## src/rtl/l2_response_receiver.sv

```systemverilog
// -----------------------------------------------------------------------------
// l2_response_receiver
//
// The core-side endpoint of the broadcast L2 response bus. It takes every
// packet addressed to CORE_ID and turns it into single-cycle strobes for the
// L1 instruction and data caches. It drops packets addressed to other cores.
// The block also keeps a bitmap of the outstanding request IDs for each cache
// type, and it raises a sticky flag when the request/response protocol is
// broken.
//
// Handshake: l2_response_valid is a valid-only strobe with no ready. The block
// accepts one packet per cycle with no backpressure. Every packet that matches
// CORE_ID is consumed in the cycle it is presented. dcache_req_valid and
// icache_req_valid are also valid-only, and each one marks one issued request
// in that cycle.
//
// Pipeline:
//   stage 1 (N+1) : latch the matching packet, apply tracking clears/sets
//   stage 2 (N+2) : registered decode strobes, wake bitmap, fill address/data
//
// Optional build macro: L2_RSP_PERF_COUNT_EN adds the perf_rsp_count and
// perf_drop_count ports. These are 32-bit wrapping counters.
//
// Ports:
//   clk, reset           clock; asynchronous active-high reset
//   l2_response_valid    response packet valid this cycle
//   l2_response          response packet (l2rsp_packet_t)
//   dcache_req_valid/id  data-side request issued to L2, with its ID
//   icache_req_valid/id  instruction-side request issued to L2, with its ID
//   dfill_en, ifill_en   line fill strobes for the data and instruction caches
//   fill_address/data    line address and data for a fill or invalidate
//   store_ack_en/status  store acknowledged, with its status bit
//   dinvalidate_en       data-cache invalidate strobe
//   iinvalidate_en       instruction-cache invalidate strobe
//   flush_ack_en         flush complete strobe
//   wake_bitmap          one-hot thread to wake
//   dcache_pending       outstanding data request IDs
//   icache_pending       outstanding instruction request IDs
//   protocol_error       sticky protocol violation flag
// -----------------------------------------------------------------------------

package l2_response_pkg;
   localparam int CORE_ID_W   = 4;
   localparam int ID_FIELD_W  = 4;
   localparam int LINE_BITS   = 512;
   localparam int LINE_ADDR_W = 26;

   typedef logic [LINE_BITS-1:0]   cache_line_data_t;
   typedef logic [LINE_ADDR_W-1:0] l2_addr_t;

   typedef enum logic [2:0] {
      L2_RSP_LOAD_ACK        = 3'd0,
      L2_RSP_STORE_ACK       = 3'd1,
      L2_RSP_FLUSH_ACK       = 3'd2,
      L2_RSP_DINVALIDATE_ACK = 3'd3,
      L2_RSP_IINVALIDATE_ACK = 3'd4
   } l2rsp_packet_type_t;

   typedef enum logic {
      CT_ICACHE = 1'b0,
      CT_DCACHE = 1'b1
   } cache_type_t;

   typedef struct packed {
      logic                   status;
      logic [CORE_ID_W-1:0]   core;
      logic [ID_FIELD_W-1:0]  id;
      l2rsp_packet_type_t     packet_type;
      cache_type_t            cache_type;
      cache_line_data_t       data;
      l2_addr_t               address;
   } l2rsp_packet_t;
endpackage

module l2_response_receiver
   import l2_response_pkg::*;
#(
   parameter int CORE_ID = 0,
   parameter int NUM_IDS = 4
) (
   input  logic                       clk,
   input  logic                       reset,
   input  logic                       l2_response_valid,
   input  l2rsp_packet_t              l2_response,
   input  logic                       dcache_req_valid,
   input  logic [$clog2(NUM_IDS)-1:0] dcache_req_id,
   input  logic                       icache_req_valid,
   input  logic [$clog2(NUM_IDS)-1:0] icache_req_id,
   output logic                       dfill_en,
   output logic                       ifill_en,
   output l2_addr_t                   fill_address,
   output cache_line_data_t           fill_data,
   output logic                       store_ack_en,
   output logic                       store_ack_status,
   output logic                       dinvalidate_en,
   output logic                       iinvalidate_en,
   output logic                       flush_ack_en,
   output logic [NUM_IDS-1:0]         wake_bitmap,
   output logic [NUM_IDS-1:0]         dcache_pending,
   output logic [NUM_IDS-1:0]         icache_pending,
`ifdef L2_RSP_PERF_COUNT_EN
   output logic [31:0]                perf_rsp_count,
   output logic [31:0]                perf_drop_count,
`endif
   output logic                       protocol_error
);
   localparam int ID_W = $clog2(NUM_IDS);
   localparam logic [CORE_ID_W-1:0] MY_CORE = CORE_ID_W'(CORE_ID);

   // Stage-1 packet fields. Only the ID bits this configuration uses are kept.
   logic               s1_valid;
   logic               s1_status;
   logic [ID_W-1:0]    s1_id;
   l2rsp_packet_type_t s1_type;
   cache_type_t        s1_ctype;
   cache_line_data_t   s1_data;
   l2_addr_t           s1_addr;

   logic core_match;
   logic unused_id_bits;

   // The upper ID bits are ignored when NUM_IDS < 16.
   assign unused_id_bits = ^l2_response.id;
   assign core_match     = l2_response_valid && (l2_response.core == MY_CORE);

   // ---------------------------------------------------------------- stage 1
   always_ff @(posedge clk or posedge reset) begin
      if (reset) begin
         s1_valid  <= 1'b0;
         s1_status <= 1'b0;
         s1_id     <= '0;
         s1_type   <= L2_RSP_LOAD_ACK;
         s1_ctype  <= CT_ICACHE;
         s1_data   <= '0;
         s1_addr   <= '0;
      end else begin
         s1_valid <= core_match;
         if (core_match) begin
            s1_status <= l2_response.status;
            s1_id     <= l2_response.id[ID_W-1:0];
            s1_type   <= l2_response.packet_type;
            s1_ctype  <= l2_response.cache_type;
            s1_data   <= l2_response.data;
            s1_addr   <= l2_response.address;
         end
      end
   end

   // ------------------------------------------------------------- tracking
   // Load, store and flush acks retire one outstanding request. Invalidates
   // are broadcast, so they are not tied to any request.
   logic               s1_is_ack;
   logic               s1_wakes;
   logic [NUM_IDS-1:0] s1_id_onehot;
   logic [NUM_IDS-1:0] dcache_clr, icache_clr;
   logic [NUM_IDS-1:0] dcache_set, icache_set;
   logic               ack_miss;
   logic               req_conflict;

   always_comb begin
      s1_is_ack    = (s1_type == L2_RSP_LOAD_ACK) || (s1_type == L2_RSP_STORE_ACK) ||
                     (s1_type == L2_RSP_FLUSH_ACK);
      s1_wakes     = s1_valid && s1_is_ack;
      s1_id_onehot = '0;
      s1_id_onehot[s1_id] = 1'b1;

      dcache_clr = '0;
      icache_clr = '0;
      ack_miss   = 1'b0;
      if (s1_wakes) begin
         if (s1_ctype == CT_DCACHE) begin
            dcache_clr = s1_id_onehot;
            ack_miss   = !dcache_pending[s1_id];
         end else begin
            icache_clr = s1_id_onehot;
            ack_miss   = !icache_pending[s1_id];
         end
      end

      dcache_set = '0;
      icache_set = '0;
      if (dcache_req_valid) dcache_set[dcache_req_id] = 1'b1;
      if (icache_req_valid) icache_set[icache_req_id] = 1'b1;

      // Re-issuing an ID is legal only when its ack retires in the same cycle.
      req_conflict = |(dcache_set & dcache_pending & ~dcache_clr) ||
                     |(icache_set & icache_pending & ~icache_clr);
   end

   // When one ID is cleared and set in the same cycle, the set wins.
   always_ff @(posedge clk or posedge reset) begin
      if (reset) begin
         dcache_pending <= '0;
         icache_pending <= '0;
         protocol_error <= 1'b0;
      end else begin
         dcache_pending <= (dcache_pending & ~dcache_clr) | dcache_set;
         icache_pending <= (icache_pending & ~icache_clr) | icache_set;
         if (ack_miss || req_conflict) protocol_error <= 1'b1;
      end
   end

   // ---------------------------------------------------------------- stage 2
   always_ff @(posedge clk or posedge reset) begin
      if (reset) begin
         dfill_en         <= 1'b0;
         ifill_en         <= 1'b0;
         store_ack_en     <= 1'b0;
         store_ack_status <= 1'b0;
         flush_ack_en     <= 1'b0;
         dinvalidate_en   <= 1'b0;
         iinvalidate_en   <= 1'b0;
         wake_bitmap      <= '0;
         fill_address     <= '0;
         fill_data        <= '0;
      end else begin
         dfill_en       <= s1_valid && (s1_type == L2_RSP_LOAD_ACK) && (s1_ctype == CT_DCACHE);
         ifill_en       <= s1_valid && (s1_type == L2_RSP_LOAD_ACK) && (s1_ctype == CT_ICACHE);
         store_ack_en   <= s1_valid && (s1_type == L2_RSP_STORE_ACK);
         flush_ack_en   <= s1_valid && (s1_type == L2_RSP_FLUSH_ACK);
         dinvalidate_en <= s1_valid && (s1_type == L2_RSP_DINVALIDATE_ACK);
         iinvalidate_en <= s1_valid && (s1_type == L2_RSP_IINVALIDATE_ACK);
         wake_bitmap    <= s1_wakes ? s1_id_onehot : '0;
         if (s1_valid) begin
            store_ack_status <= s1_status;
            fill_address     <= s1_addr;
            fill_data        <= s1_data;
         end
      end
   end

`ifdef L2_RSP_PERF_COUNT_EN
   // These counters count in stage 1 and wrap naturally at 2^32.
   always_ff @(posedge clk or posedge reset) begin
      if (reset) begin
         perf_rsp_count  <= '0;
         perf_drop_count <= '0;
      end else begin
         if (core_match)                       perf_rsp_count  <= perf_rsp_count + 32'd1;
         if (l2_response_valid && !core_match) perf_drop_count <= perf_drop_count + 32'd1;
      end
   end
`endif

endmodule

```

## config.mk

```make
export PLATFORM = asap7
export DESIGN_NAME = l2_response_receiver
export DESIGN_NICKNAME = d
export VERILOG_FILES = /design/src/rtl/l2_response_receiver.sv
export SDC_FILE = /design/constraint.sdc
export NUM_CORES = 2
export LEC_CHECK = 0
export ABC_CLOCK_PERIOD_IN_PS = 3110
export BUFFER_PORTS_ARGS = -buffer_cell BUFx3_ASAP7_75t_R
export CAP_MARGIN = 20
export CORE_ASPECT_RATIO = 1.2
export CORE_MARGIN = 2
export CORE_UTILIZATION = 35
export CORNER = BC
export CTS_CLUSTER_SIZE = 20
export DETAILED_ROUTE_END_ITERATION = 10
export MAX_ROUTING_LAYER = M5
export SYNTH_ARGS = -nofsm -noshare
export SYNTH_HDL_FRONTEND = slang
export SYNTH_SLANG_ARGS = --single-unit
```

## constraint.sdc

```tcl
# times in ps, capacitances in fF
create_clock -name clk -period 3110 [get_ports clk]
set_input_delay 155.5 -clock clk [delete_from_list [all_inputs] [get_ports clk]]
set_output_delay 155.5 -clock clk [all_outputs]
set_load 10 [all_outputs]
```

==> metrics <==
outcome=complete, but fails checks; failing checks=slew limit; Final Slew Violations=70; num ports=1,118; Max Freq=around 1500 MHz; cell-internal power=between 1 and 1.5 mW; # DRC=0; Post-Synthesis Cells=between 4,000 and 5,000; Slew Limit Headroom=-8.351%; flops & latches, synth=1,104; cts bufs inserted=61; Comb power frac=between 30 and 40%; RSZ-0062 raised after global routing=false; max_cap viols=0; clock share of power=about 23%; core footprint=roughly 0.002 mm2; final setup vio count=0; # diodes=0; area grow syn2layout=24.24%; Final Cycle Share=around a fifth; hold_buf cts=0; WP data arrival=721 ps; Clock Pin Slew Worst Setup and Hold Paths=~23 ps; Max Root-Sink Buffers=3; Pre-antenna DRT Iters=5; Avg Cell Area, Syn=0.1489 um2; share of cells above drive strength 1=about a third; CP endpoint kind=flop; Min Hold Slack=37.33 ps; GRT Total Usage=between 10% and 20%; Switch Pwr=748.5 uW; leakage=415.9 nW; post-cts sizing count=0; post-route ant nets=0; Iter 0 DRT Violations=about 1,200; fin util=between 40% and 50%; Nets=roughly 7,300; Starting Density=between 30% and 40%; die extent in x=44.87 um; vias in the first global route=~44,000; Seq/Total Area, Yosys=roughly three fifths; placement row count=181; CP Class=primary input to flop; port bufs=roughly 1,100; Die ar.=approximately 0.0024 mm2; switching share of power=between 30% and 40%; TNS Setup=0 ps; clk root buf=BUFx16f; global-route wire length before repair=roughly 29,000 um; Netlist cell types=24; total number of vias=just under 50,000; latest clock arrival within the worst-skew pair=81 ps; Pwr Density=2291 mW/mm2; final wirelength=20,500 um; Worst EP required=between 3000 and 4000 ps; Hold Path Class=flop to flop; peak supply drop=approximately 1.1 mV; CTS tree=built; Worst-Margin Slew=~350 ps; HPWL Detailed=between 15,000 and 20,000 um; clk_skew=roughly 11 ps; largest net degree at the start of global routing=~120; Critical Path Fanout Max=between 100 and 150; Die Height=between 50 and 60 um; post-layout minimum cycle time=about 660 ps; Overflow after GRT=0; Hold Fails Final Rpt=0; clk sinks=1,104; Wirelength per Cell=roughly 2.8 um; CP startpoint kind=primary input; Vias/cell=6.785; synth warn=1; Mapped Area=between 700 and 800 um2; GPL Wtd Cong=about 0.65; # Post-CTS Setup Buffers=0; H-Tree Depth=2; Seq pwr share=between 30% and 40%
[Yosys cell counts, drive strengths merged]
master,n,share of area (%)
OAI21,4,0.067
INV,1066,6.7
AO32,1,0.017
OA211,4,0.067
AO21,13,0.16
OR4,4,0.058
AND3,6,0.075
NOR2,2,0.025
NAND3,1,0.023
AND4,7,0.10
OR2,2,0.025
OA21,1084,16
OR5,1,0.017
OR3,507,6.3
BUF,297,3.4
AND2,10,0.12
NAND2,595,7.4
TIEHI,1,0.0062
DFFASRHQN,1104,60
OAI22,1,0.021
[worst paths after layout]
kind | to | slack, ps | cells after the start | start
worst max register to register | fill_data[173]$_DFFE_PP0P_ | 2642 | 5 | s1_valid$_DFF_PP0_
worst min-delay path | fill_data[71]$_DFFE_PP0P_ | 37 | 2 | s1_data[71]$_DFFE_PP0P_
max in group asynchronous | s1_data[504]$_DFFE_PP0P_ | 2729 | 6 | reset
worst min register to register | fill_data[71]$_DFFE_PP0P_ | 37 | 2 | s1_data[71]$_DFFE_PP0P_
min in group asynchronous | s1_data[466]$_DFFE_PP0P_ | 87 | 2 | reset
worst max-delay path | s1_data[339]$_DFFE_PP0P_ | 2445 | 8 | l2_response[547]
[cell families after synthesis]
kind of cell | share of synthesized area (%)
buf+inv | 10.03
simple gates | 14.19
compound gates | 16.11
flops | 59.67
other cells | 0.006236
[sequential cells by signal, summed over array words and instances, names as in the netlist, 2 cells and up]
name and cells:
s1_id 2, fill_address 26, s1_data 512, icache_pending 4, fill_data 512, wake_bitmap 4
dcache_pending 4, s1_type 3, s1_addr 26
[worst max-delay path, cell delays in order]
cell,delay [ps]
BUFx3,10
OR4x2,64
OR2x2,48
INVx11,22
BUFx6f,50
BUFx3,51
BUFx3,59
OA21x2,34
[final cells by class]
cell class              count  area (um2)
tie cells                1104       48.29
multi-input cells        2242       212.5
clock buffers              65       26.86
repair buffers           1165       104.6
flip-flops and latches   1104       418.5
inverters                1066       46.85
fillers                  9975        1121
well taps                 453       13.21
clock inverters             3      0.5686
[power groups by stage]
stage                     Clock (mW)  Combinational (mW)  Sequential (mW)
final                          0.449               0.779            0.768
after global routing           0.470               0.808            0.775
after CTS                      0.455               0.784            0.769
after detailed placement           0               0.781            0.781
after global placement             0               0.779            0.779
after floorplan                    0               0.579            0.831
[per-layer routing]
| layer | track usage (%) | wire (um) |
|---|---|---|
| M7 | - | 0 |
| M4 | 6.362 | 3178 |
| M2 | 20.61 | 6715 |
| M5 | 4.132 | 1467 |
| M3 | 18.47 | 9138 |
| M6 | - | 0 |
[per-stage QoR]
step                      setup WS [ps]  cells  total power [mW]  cell area (um2)
after floorplan                   816.1   5813             1.410            749.6
after global placement             2454   7128             1.557            842.1
after CTS                          2541   7197             2.009            869.8
after detailed placement           2453   7129             1.562            842.4
final                              2445   7202             1.996            871.4
after global routing               2435   7202             2.053            871.4
[cells in the final DEF, fill, tap and decap left out]
master	instances
OA21x2	1084
BUFx6f	22
INVx1	1062
INVx2	1
BUFx16f	11
OA211x2	4
DFFASRHQNx1	1104
NAND3x1	1
AO32x1	1
AND4x1	7
OR4x2	1
OR4x1	3
OR2x2	2
BUFx3	1137
OAI22x1	1
TIEHIx1	1104
BUFx2	2
OR5x1	1
AND2x2	10
INVx5	1
INVx4	1
OR3x1	507
CKINVDCx12	1
INVx3	2
AND3x1	6
OAI21x1	4
INVx11	1
AO21x1	13
BUFx24	57
BUFx8	1
NAND2x1	595
NOR2x1	2
Note: power is estimated with default switching activity, not from simulation.
